### src/rtl/e203_itcm_sram_ctrl_if.sv
// ICB command/response channel plus the 64-bit single-port SRAM macro pins.
interface e203_itcm_sram_ctrl_if;
    // ICB command channel
    logic        icb_cmd_valid;
    logic        icb_cmd_ready;
    logic [31:0] icb_cmd_addr;
    logic        icb_cmd_read;
    logic [31:0] icb_cmd_wdata;
    logic [3:0]  icb_cmd_wmask;
    // ICB response channel
    logic        icb_rsp_valid;
    logic        icb_rsp_ready;
    logic [31:0] icb_rsp_rdata;
    logic        icb_rsp_err;
    // SRAM macro
    logic        ram_cs;
    logic        ram_we;
    logic        ram_ls;
    logic        ram_sd;
    logic        ram_ds;
    logic [12:0] ram_addr;
    logic [7:0]  ram_wem;
    logic [63:0] ram_din;
    logic [63:0] ram_dout;

    // Controller side
    modport slave (
        input  icb_cmd_valid, icb_cmd_addr, icb_cmd_read, icb_cmd_wdata, icb_cmd_wmask,
        input  icb_rsp_ready, ram_dout,
        output icb_cmd_ready, icb_rsp_valid, icb_rsp_rdata, icb_rsp_err,
        output ram_cs, ram_we, ram_ls, ram_sd, ram_ds, ram_addr, ram_wem, ram_din
    );

    // Requester / SRAM model side
    modport master (
        output icb_cmd_valid, icb_cmd_addr, icb_cmd_read, icb_cmd_wdata, icb_cmd_wmask,
        output icb_rsp_ready, ram_dout,
        input  icb_cmd_ready, icb_rsp_valid, icb_rsp_rdata, icb_rsp_err,
        input  ram_cs, ram_we, ram_ls, ram_sd, ram_ds, ram_addr, ram_wem, ram_din
    );
endinterface

### src/rtl/e203_itcm_sram_ctrl.sv
// ITCM SRAM controller: ICB slave over a 64-bit SRAM, one outstanding command,
// response hold buffer for back-pressure and idle-driven light sleep.
module e203_itcm_sram_ctrl #(
    parameter int unsigned IDLE_LS_CYC  = 16,
    parameter logic [15:0] ITCM_BASE_HI = 16'h8000
) (
    input  logic                          clk,
    input  logic                          rst_n,
    e203_itcm_sram_ctrl_if.slave          itcm_io
);

    localparam logic [1:0] StIdle  = 2'd0;
    localparam logic [1:0] StRsp   = 2'd1;
    localparam logic [1:0] StHold  = 2'd2;
    localparam logic [1:0] StSleep = 2'd3;

    logic [1:0]  state_q, state_d;
    logic [7:0]  idle_cnt_q, idle_cnt_d;
    logic        rd_q, hi_q, err_q;
    logic [31:0] hold_rdata_q, hold_rdata_d;
    logic        hold_err_q, hold_err_d;

    logic        cmd_ready;
    logic        cmd_hsk;
    logic        addr_err;
    logic        ram_acc;
    logic [31:0] rsp_rdata_cur;
    logic [7:0]  idle_cnt_inc;

    assign addr_err = (itcm_io.icb_cmd_addr[31:16] != ITCM_BASE_HI);
    assign cmd_hsk  = itcm_io.icb_cmd_valid & cmd_ready;
    assign ram_acc  = cmd_hsk & ~addr_err;

    // Command acceptance depends on state; RSP accepts only when its response retires
    always_comb begin
        cmd_ready = 1'b0;
        unique case (state_q)
            StIdle:  cmd_ready = 1'b1;
            StRsp:   cmd_ready = itcm_io.icb_rsp_ready;
            default: cmd_ready = 1'b0;
        endcase
    end

    assign itcm_io.icb_cmd_ready = cmd_ready;

    // SRAM is driven straight from the command in its handshake cycle
    always_comb begin
        itcm_io.ram_cs   = ram_acc;
        itcm_io.ram_we   = ram_acc & ~itcm_io.icb_cmd_read;
        itcm_io.ram_addr = itcm_io.icb_cmd_addr[15:3];
        itcm_io.ram_din  = {itcm_io.icb_cmd_wdata, itcm_io.icb_cmd_wdata};
        itcm_io.ram_wem  = 8'h00;
        if (ram_acc && !itcm_io.icb_cmd_read) begin
            itcm_io.ram_wem = itcm_io.icb_cmd_addr[2] ? {itcm_io.icb_cmd_wmask, 4'h0}
                                                      : {4'h0, itcm_io.icb_cmd_wmask};
        end
    end

    assign itcm_io.ram_ls = (state_q == StSleep);
    assign itcm_io.ram_sd = 1'b0;
    assign itcm_io.ram_ds = 1'b0;

    // Live response data in RSP: errors and writes return zero
    assign rsp_rdata_cur = (err_q | ~rd_q) ? 32'h0 :
                           (hi_q ? itcm_io.ram_dout[63:32] : itcm_io.ram_dout[31:0]);

    // Response outputs: live SRAM data in RSP, buffered copy in HOLD
    always_comb begin
        itcm_io.icb_rsp_valid = 1'b0;
        itcm_io.icb_rsp_rdata = 32'h0;
        itcm_io.icb_rsp_err   = 1'b0;
        unique case (state_q)
            StRsp: begin
                itcm_io.icb_rsp_valid = 1'b1;
                itcm_io.icb_rsp_rdata = rsp_rdata_cur;
                itcm_io.icb_rsp_err   = err_q;
            end
            StHold: begin
                itcm_io.icb_rsp_valid = 1'b1;
                itcm_io.icb_rsp_rdata = hold_rdata_q;
                itcm_io.icb_rsp_err   = hold_err_q;
            end
            default: ;
        endcase
    end

    assign idle_cnt_inc = (idle_cnt_q == 8'hFF) ? 8'hFF : idle_cnt_q + 8'd1;

    // Next state, idle counter and hold-buffer capture
    always_comb begin
        state_d      = state_q;
        idle_cnt_d   = 8'd0;
        hold_rdata_d = hold_rdata_q;
        hold_err_d   = hold_err_q;
        unique case (state_q)
            StIdle: begin
                if (cmd_hsk) begin
                    state_d = StRsp;
                end else begin
                    idle_cnt_d = idle_cnt_inc;
                    if (idle_cnt_inc >= 8'(IDLE_LS_CYC)) begin
                        state_d    = StSleep;
                        idle_cnt_d = 8'd0;
                    end
                end
            end
            StRsp: begin
                if (!itcm_io.icb_rsp_ready) begin
                    state_d      = StHold;
                    hold_rdata_d = rsp_rdata_cur;
                    hold_err_d   = err_q;
                end else if (!cmd_hsk) begin
                    state_d = StIdle;
                end
            end
            StHold: begin
                if (itcm_io.icb_rsp_ready) begin
                    state_d = StIdle;
                end
            end
            default: begin
                // Wake costs one cycle; the command is taken in IDLE
                if (itcm_io.icb_cmd_valid) begin
                    state_d = StIdle;
                end
            end
        endcase
    end

    // State registers with asynchronous reset
    always_ff @(posedge clk or negedge rst_n) begin
        if (!rst_n) begin
            state_q      <= StIdle;
            idle_cnt_q   <= 8'd0;
            rd_q         <= 1'b0;
            hi_q         <= 1'b0;
            err_q        <= 1'b0;
            hold_rdata_q <= 32'h0;
            hold_err_q   <= 1'b0;
        end else begin
            state_q      <= state_d;
            idle_cnt_q   <= idle_cnt_d;
            hold_rdata_q <= hold_rdata_d;
            hold_err_q   <= hold_err_d;
            if (cmd_hsk) begin
                rd_q  <= itcm_io.icb_cmd_read;
                hi_q  <= itcm_io.icb_cmd_addr[2];
                err_q <= addr_err;
            end
        end
    end

endmodule
### src/flat_wrapper.sv
// flat-port wrapper written by rule: the top's interface ports become plain ports
module e203_itcm_sram_ctrl_flat 
#(
    parameter int unsigned IDLE_LS_CYC  = 16,
    parameter logic [15:0] ITCM_BASE_HI = 16'h8000
)
  (clk, rst_n, itcm_io_icb_cmd_valid, itcm_io_icb_cmd_addr, itcm_io_icb_cmd_read, itcm_io_icb_cmd_wdata, itcm_io_icb_cmd_wmask, itcm_io_icb_rsp_ready, itcm_io_ram_dout, itcm_io_icb_cmd_ready, itcm_io_icb_rsp_valid, itcm_io_icb_rsp_rdata, itcm_io_icb_rsp_err, itcm_io_ram_cs, itcm_io_ram_we, itcm_io_ram_ls, itcm_io_ram_sd, itcm_io_ram_ds, itcm_io_ram_addr, itcm_io_ram_wem, itcm_io_ram_din);
  e203_itcm_sram_ctrl_if itcm_io_i ();
  input  logic clk;
  input  logic rst_n;
  input wire logic [$bits(itcm_io_i.icb_cmd_valid)-1:0] itcm_io_icb_cmd_valid;
  input wire logic [$bits(itcm_io_i.icb_cmd_addr)-1:0] itcm_io_icb_cmd_addr;
  input wire logic [$bits(itcm_io_i.icb_cmd_read)-1:0] itcm_io_icb_cmd_read;
  input wire logic [$bits(itcm_io_i.icb_cmd_wdata)-1:0] itcm_io_icb_cmd_wdata;
  input wire logic [$bits(itcm_io_i.icb_cmd_wmask)-1:0] itcm_io_icb_cmd_wmask;
  input wire logic [$bits(itcm_io_i.icb_rsp_ready)-1:0] itcm_io_icb_rsp_ready;
  input wire logic [$bits(itcm_io_i.ram_dout)-1:0] itcm_io_ram_dout;
  output wire logic [$bits(itcm_io_i.icb_cmd_ready)-1:0] itcm_io_icb_cmd_ready;
  output wire logic [$bits(itcm_io_i.icb_rsp_valid)-1:0] itcm_io_icb_rsp_valid;
  output wire logic [$bits(itcm_io_i.icb_rsp_rdata)-1:0] itcm_io_icb_rsp_rdata;
  output wire logic [$bits(itcm_io_i.icb_rsp_err)-1:0] itcm_io_icb_rsp_err;
  output wire logic [$bits(itcm_io_i.ram_cs)-1:0] itcm_io_ram_cs;
  output wire logic [$bits(itcm_io_i.ram_we)-1:0] itcm_io_ram_we;
  output wire logic [$bits(itcm_io_i.ram_ls)-1:0] itcm_io_ram_ls;
  output wire logic [$bits(itcm_io_i.ram_sd)-1:0] itcm_io_ram_sd;
  output wire logic [$bits(itcm_io_i.ram_ds)-1:0] itcm_io_ram_ds;
  output wire logic [$bits(itcm_io_i.ram_addr)-1:0] itcm_io_ram_addr;
  output wire logic [$bits(itcm_io_i.ram_wem)-1:0] itcm_io_ram_wem;
  output wire logic [$bits(itcm_io_i.ram_din)-1:0] itcm_io_ram_din;
  assign itcm_io_i.icb_cmd_valid = itcm_io_icb_cmd_valid;
  assign itcm_io_i.icb_cmd_addr = itcm_io_icb_cmd_addr;
  assign itcm_io_i.icb_cmd_read = itcm_io_icb_cmd_read;
  assign itcm_io_i.icb_cmd_wdata = itcm_io_icb_cmd_wdata;
  assign itcm_io_i.icb_cmd_wmask = itcm_io_icb_cmd_wmask;
  assign itcm_io_i.icb_rsp_ready = itcm_io_icb_rsp_ready;
  assign itcm_io_i.ram_dout = itcm_io_ram_dout;
  assign itcm_io_icb_cmd_ready = itcm_io_i.icb_cmd_ready;
  assign itcm_io_icb_rsp_valid = itcm_io_i.icb_rsp_valid;
  assign itcm_io_icb_rsp_rdata = itcm_io_i.icb_rsp_rdata;
  assign itcm_io_icb_rsp_err = itcm_io_i.icb_rsp_err;
  assign itcm_io_ram_cs = itcm_io_i.ram_cs;
  assign itcm_io_ram_we = itcm_io_i.ram_we;
  assign itcm_io_ram_ls = itcm_io_i.ram_ls;
  assign itcm_io_ram_sd = itcm_io_i.ram_sd;
  assign itcm_io_ram_ds = itcm_io_i.ram_ds;
  assign itcm_io_ram_addr = itcm_io_i.ram_addr;
  assign itcm_io_ram_wem = itcm_io_i.ram_wem;
  assign itcm_io_ram_din = itcm_io_i.ram_din;
  e203_itcm_sram_ctrl #(.IDLE_LS_CYC(IDLE_LS_CYC), .ITCM_BASE_HI(ITCM_BASE_HI)) u_core (.clk(clk), .rst_n(rst_n), .itcm_io(itcm_io_i));
endmodule
### config.mk
export PLATFORM = ihp-sg13g2
export DESIGN_NAME = e203_itcm_sram_ctrl_flat
export DESIGN_NICKNAME = d
export VERILOG_FILES = /design/src/rtl/e203_itcm_sram_ctrl_if.sv /design/src/rtl/e203_itcm_sram_ctrl.sv /design/src/flat_wrapper.sv
export SDC_FILE = /design/constraint.sdc
export NUM_CORES = 1
export LEC_CHECK = 0
export BUFFER_PORTS_ARGS = -buffer_cell sg13g2_buf_4
export CAP_MARGIN = 15
export CORE_MARGIN = 22
export CORE_UTILIZATION = 38
export DETAILED_ROUTE_END_ITERATION = 7
export GPL_TIMING_DRIVEN = 0
export HOLD_SLACK_MARGIN = 0.15
export MAX_ROUTING_LAYER = Metal4
export PLACE_DENSITY = 0.78
export SETUP_SLACK_MARGIN = 0.5
export SYNTH_ARGS = -nofsm -noshare
export SYNTH_HDL_FRONTEND = slang
export SYNTH_SLANG_ARGS = --single-unit
### constraint.sdc
create_clock -name clk -period 0.9 [get_ports clk]
set_input_delay 0.045 -clock clk [delete_from_list [all_inputs] [get_ports clk]]
set_output_delay 0.045 -clock clk [all_outputs]
set_load 0.05 [all_outputs]
==> results of run 1 <==
routing by layer:
metal | up-vias | global-route usage [%] | wire, microns
Metal5 | - | - | 0
Metal4 | 0 | 0 | 236
Metal3 | 46 | 17.5 | 9990
Metal2 | 1582 | 23.3 | 10200
Metal1 | 1890 | - | -
timing repair:
item,CTS,global route
endpoints found under the hold margin,38,41
resized for setup,90,23
setup buffers,38,5
pin swaps,27,15
endpoints found under the setup margin,112,88
power by group:
part           switching [mW]  internal, mW  total [mW]
combinational            1.89          2.60        4.49
sequential             0.0611          2.70        2.76
clock                   0.447         0.400       0.847
total                    2.39          5.70        8.10
through the flow:
step	total power [mW]	cells	utilization (%)
final	8.10	702	74.0
after global routing	8.39	702	74.0
after CTS	7.83	697	72.5
after detailed placement	6.01	643	65.3
after global placement	5.86	615	63.9
after floorplan	4.98	403	-
placed cells by master (no fill, tap or decap), types with 12 or more instances in the layout:
cell type,synthesis,layout
buf_4,2,218
buf_1,95,114
o21ai_1,65,65
nand2_1,101,54
nand2_2,0,47
buf_8,0,37
dfrbpq_1,42,36
mux2_1,34,34
buf_2,5,18
inv_1,9,12
cells by family after synthesis:
logic type | synth area share [%]
simple gates | 22.4
mux | 11.4
xor+xnor | 0.806
flops | 38.1
other cells | 0.134
compound gates | 12.1
buf+inv | 15.0
cell type report:
| cell class | instances | area [sq um] | area share, % |
|---|---|---|---|
| Buffer | 102 | 1060 | 10.3 |
| Inverter | 9 | 58.1 | 0.563 |
| Timing Repair Buffer | 283 | 4190 | 40.7 |
| Multi-Input combinational cell | 248 | 2750 | 26.7 |
| Clock buffer | 10 | 138 | 1.34 |
| Tie cell | 2 | 14.5 | 0.141 |
| Sequential cell | 42 | 2070 | 20.0 |
| Clock inverter | 6 | 32.7 | 0.317 |
sequential cells by signal, summed over array words and instances (netlist names):
signal / flops
u_core.hold_rdata_q: 32
u_core.state_q: 2
u_core.err_q: 1
u_core.hi_q: 1
u_core.rd_q: 1
u_core.hold_err_q: 1
u_core.idle_cnt_q: 4
worst reg2reg max path, delay by kind of cell (launching register included):
| family | cells | stage delay [ns] |
|---|---|---|
| buffers and inverters | 4 | 0.46 |
| flip-flops | 1 | 0.23 |
| AND/OR/NAND/NOR | 2 | 0.23 |
| AO/OA/AOI/OAI | 1 | 0.14 |
worst min path at each step:
stage / end
floorplan: u_core.err_q$_DFFE_PN0P_
global placement: itcm_io_ram_addr[0]
detailed placement: itcm_io_ram_din[51]
CTS: u_core.rd_q$_DFFE_PN0P_
global route: u_core.rd_q$_DFFE_PN0P_
finish: u_core.rd_q$_DFFE_PN0P_
==> impl_metrics.tcl, run 1 <==
set metrics [dict create \
    worstPathMaxFanout 3 \
    clockBufferDepth 2 \
    tns_ns -25.64 \
    rows 31 \
    drv_slew 0 \
    reg2reg_slack_ns -0.31 \
    worst_pin_slew_ns 0.226 \
    insertion_delay_ns 0.23 \
    nWellTaps 0 \
    drv_fanout 0 \
    io_buffers 212 \
    ys_ff_latch 42 \
    dp_hpwl_mm 17.1 \
    worst_clock_skew_ns 0.00377 \
    holdCritPathClass "in2reg" \
    drive_gt1_share_pct 51.4 \
    min_path_cells 2 \
    start_util_pct 38.7 \
    fmax_mhz 734 \
    die_h_microns 163 \
    htreeDepth 3 \
    period_share_pct 151 \
    synth_area_leaders "dfrbpq_1 (38%), nand2_1 (14%), buf_1 (13%)" \
    violations "setup timing" \
    fin_ws_ns -0.463 \
    yosysWarningCount 1 \
    grt-ovfl-total 0 \
    cp.depth 13 \
    hold_start "itcm_io_icb_cmd_read" \
    status "complete, but fails checks" \
    start_kind "flip-flop" \
    synth_flop_cell "dfrbpq_1" \
    timing.rr.end "u_core.hold_rdata_q[11]$_DFFE_PN0P_" \
    num-fill-cells 593 \
    min_period_ns 1.36 \
    cp_top_family "buffers and inverters" \
    finish.net_count 834 \
    area_growth_pct 90.9 \
    worstReg2RegStart "u_core.state_q[1]$_DFFE_PN0P_" \
    gp_congestion 0.854 \
    first_pass_iters 4 \
    routedWlPerCell_microns 29.1 \
    synthTopCellsByCount "nand2_1 (101), buf_1 (95), o21ai_1 (65)" \
    dr_total_vias 3518 \
    path_buf_inv 11 \
    hold_viol 0 \
    synthCells 402 \
    fp.dieW_microns 163 \
    die_area_sq_um 26600 \
    drt-initial-drc-count 129 \
    dp_slack_ns -0.390 \
    ir_drop_v 0.0278 \
    arrival_ns 1.32 \
    post-synth-top-count-cell "nand2_1" \
    fp.coreArea_sq_um 13900 \
    cts.clk_slew.worst_paths_ns 0.04 \
    synth_top_area_share_pct 38.1 \
    rsz0062_at_grt "yes" \
    cp.required_ns 0.85 \
    synth_top_area_cell "dfrbpq_1" \
    syn_area_sq_um 5400 \
    grt_max_degree 9 \
    viasPerCell 5.01 \
    cts_made_buffers 9 \
    whs_ns 0.0188 \
    track_usage_pct 14.0 \
    ys_types 31 \
    path_class "reg2out" \
    grt_pass1_vias 3910 \
    antenna_found_initial 0 \
    wl_mm 20.5 \
    cts_root_buf "buf_4" \
    path_common_cell "buf_1" \
    finalSetupViolCount 81 \
    worstSetupEndpoint "itcm_io_icb_cmd_ready" \
    power.leakage_nw 351 \
    synth.avg_cell_area_sq_um 13.4 \
    place_area_sq_um 9110 \
    slew_headroom_pct 91.0 \
    fin_area_sq_um 10300 \
    cts.sinks 42 \
    antenna_cells 0 \
    critPathSlowestCell "dfrbpq_1" \
    grt_pass1_wl_mm 29.2 \
    p_per_area_nw_per_um2 785 \
    path_cells "buf_4 > buf_8 > nand2b_1 > buf_1 > buf_1 > buf_1 > buf_1 > buf_1 > buf_1 > buf_1 > buf_1 > and2_2 > buf_8" \
    ant_nets 0 \
    num_io_pins 262 \
    ys_seq_area_share_pct 38.1 \
    startpoint "u_core.state_q[0]$_DFFE_PN0P_" \
    slowest_delay_ns 0.18 \
    remaining_drc_errors 0 \
    worst_r2r_path_depth 7 \
    max-cap-violations 0 \
    endpoint_kind "primary output" \
    cts_tree "done" \
]
Power figures use the tool's default switching activity.
==> run 2, diff against run 1 <==
- CORE_UTILIZATION: 38 -> 35
- PLACE_DENSITY: 0.78 -> 0.73
==> impl_metrics.tcl, run 2 (synthesized netlist as in run 1, its figures left out) <==
set metrics [dict create \
    status "complete, but fails checks" \
    violations "setup timing" \
    final_cell_mix "buf_4 (215), buf_1 (102), o21ai_1 (65)" \
    fp.dieW_microns 168 \
    slew_headroom_pct 91.2 \
    path_class "reg2out" \
    die_h_microns 168 \
    min_period_ns 1.41 \
    insertion_delay_ns 0.23 \
    whs_endpoint "u_core.hi_q$_DFFE_PN0P_" \
    grt_max_degree 9 \
    whs_ns 0.00668 \
    drt-initial-drc-count 132 \
    cts.clk_slew.worst_paths_ns 0.05 \
    finish.net_count 829 \
    gp_congestion 0.827 \
    start_kind "flip-flop" \
    worstPathMaxFanout 4 \
    drv_fanout 0 \
    finalSetupViolCount 83 \
    remaining_drc_errors 0 \
    cts_made_buffers 9 \
    layout_commonest_cell "buf_4" \
    grt-ovfl-total 0 \
    area_growth_pct 99.7 \
    wl_mm 20.1 \
    ir_drop_v 0.0187 \
    track_usage_pct 12.6 \
    worst_pin_slew_ns 0.220 \
    biggestRegsByFlops "u_core.hold_rdata_q (32), u_core.idle_cnt_q (4), u_core.state_q (2)" \
    max-cap-violations 0 \
    hold_start "itcm_io_icb_cmd_addr[2]" \
    endpoint_kind "primary output" \
    hold_viol 0 \
    num_io_pins 262 \
    htreeDepth 3 \
    clockBufferDepth 2 \
    start_util_pct 36.1 \
    grt_pass1_vias 3794 \
    place_inst 643 \
    io_buffers 212 \
    power.leakage_nw 399 \
    dp_hpwl_mm 16.9 \
    drive_gt1_share_pct 53.3 \
    arrival_ns 1.36 \
    antenna_found_initial 0 \
    fp.coreArea_sq_um 15000 \
    worst_r2r_path_depth 8 \
    timing.rr.end "u_core.hold_rdata_q[13]$_DFFE_PN0P_" \
    routedWlPerCell_microns 28.9 \
    rows 32 \
    reg2reg_slack_ns -0.17 \
    antenna_cells 0 \
    worstReg2RegStart "u_core.state_q[1]$_DFFE_PN0P_" \
    regMostFlops "u_core.hold_rdata_q" \
    min_path_cells 2 \
    die_area_sq_um 28300 \
    cts_root_buf "buf_4" \
    largest_reg_flops 32 \
    cts_tree "done" \
    cp.required_ns 0.85 \
    rsz0062_at_grt "yes" \
    worst_clock_skew_ns 0.00462 \
    period_share_pct 156 \
    tns_ns -21.69 \
    dr_total_vias 3501 \
    viasPerCell 5.03 \
    ant_nets 0 \
    holdCritPathClass "in2reg" \
    stdcell_count 696 \
    fmax_mhz 711 \
    nWellTaps 0 \
    cts.sinks 42 \
    fin_ws_ns -0.507 \
    p_per_area_nw_per_um2 804 \
    grt_pass1_wl_mm 28.6 \
    first_pass_iters 4 \
    drv_slew 0 \
]
-- run 2: changes by cell type in the layout (fill, tap and decap cells not counted), sizes merged --
cell,previous run,this run
buf,395,389
-- run 2: worst max-delay path by stage --
stage / endpoint / cells past startpoint / startpoint
6_report: itcm_io_ram_wem[1] / 9 / u_core.state_q[0]$_DFFE_PN0P_
3_5_place_dp: itcm_io_icb_rsp_rdata[20] / 8 / u_core.state_q[0]$_DFFE_PN0P_
2_1_floorplan: itcm_io_ram_wem[0] / 6 / u_core.state_q[0]$_DFFE_PN0P_
4_1_cts: itcm_io_ram_wem[2] / 8 / u_core.state_q[0]$_DFFE_PN0P_
3_3_place_gp: itcm_io_icb_rsp_rdata[2] / 6 / u_core.state_q[1]$_DFFE_PN0P_
5_1_grt: itcm_io_ram_wem[1] / 9 / u_core.state_q[0]$_DFFE_PN0P_
-- run 2: metrics by stage --
step                      total power [mW]  area [sq um]  utilization [%]  setup WS [ns]
after floorplan                       4.98          5830                -         -0.194
after global placement                5.88          8910             59.5         -0.164
after detailed placement              6.03          9110             60.8         -0.393
after CTS                             8.07         10200             68.1         -0.519
after global routing                  8.96         10800             72.0         -0.579
final                                 8.67         10800             72.0         -0.507
-- run 2: area by class of cell --
class                      instances  area (sq um)
timing repair buffer             278          4430
fill                             643          4190
multi-input combinational        248          2780
sequential                        42          2060
buffer                           102          1290
clock buffer                       9           131
inverter                           9          58.1
clock inverter                     6          32.7
tie                                2          14.5
-- run 2: routing by layer --
metal | vias to the layer above | part of all wire [%] | global-route usage [%] | wire length, microns
Metal5 | - | 0 | - | 0
Metal4 | 0 | 0.72 | 0 | 144
Metal3 | 26 | 50 | 16.4 | 10000
Metal2 | 1595 | 49 | 20.3 | 9940
Metal1 | 1880 | - | - | -
-- run 2: critical path, cell delays in order, from the launching register on --
cell	delay, ns
dfrbpq_2	0.19
buf_8	0.07
buf_8	0.07
nand2b_1	0.04
nand3_1	0.09
buf_4	0.10
or3_2	0.22
buf_1	0.09
nor4_2	0.12
buf_8	0.13
-- run 2: where the power goes --
group	internal [mW]	switching, mW
Clock	0.388	0.460
Sequential	2.70	0.0748
Combinational	3.08	1.98
Total	6.16	2.51
-- run 2: timing repair --
action | in CTS | in global routing
setup buffers | 23 | 15
resized for setup | 111 | 49
setup endpoints to repair | 120 | 88
pin swaps | 22 | 23
endpoints found under the hold margin | 48 | 48
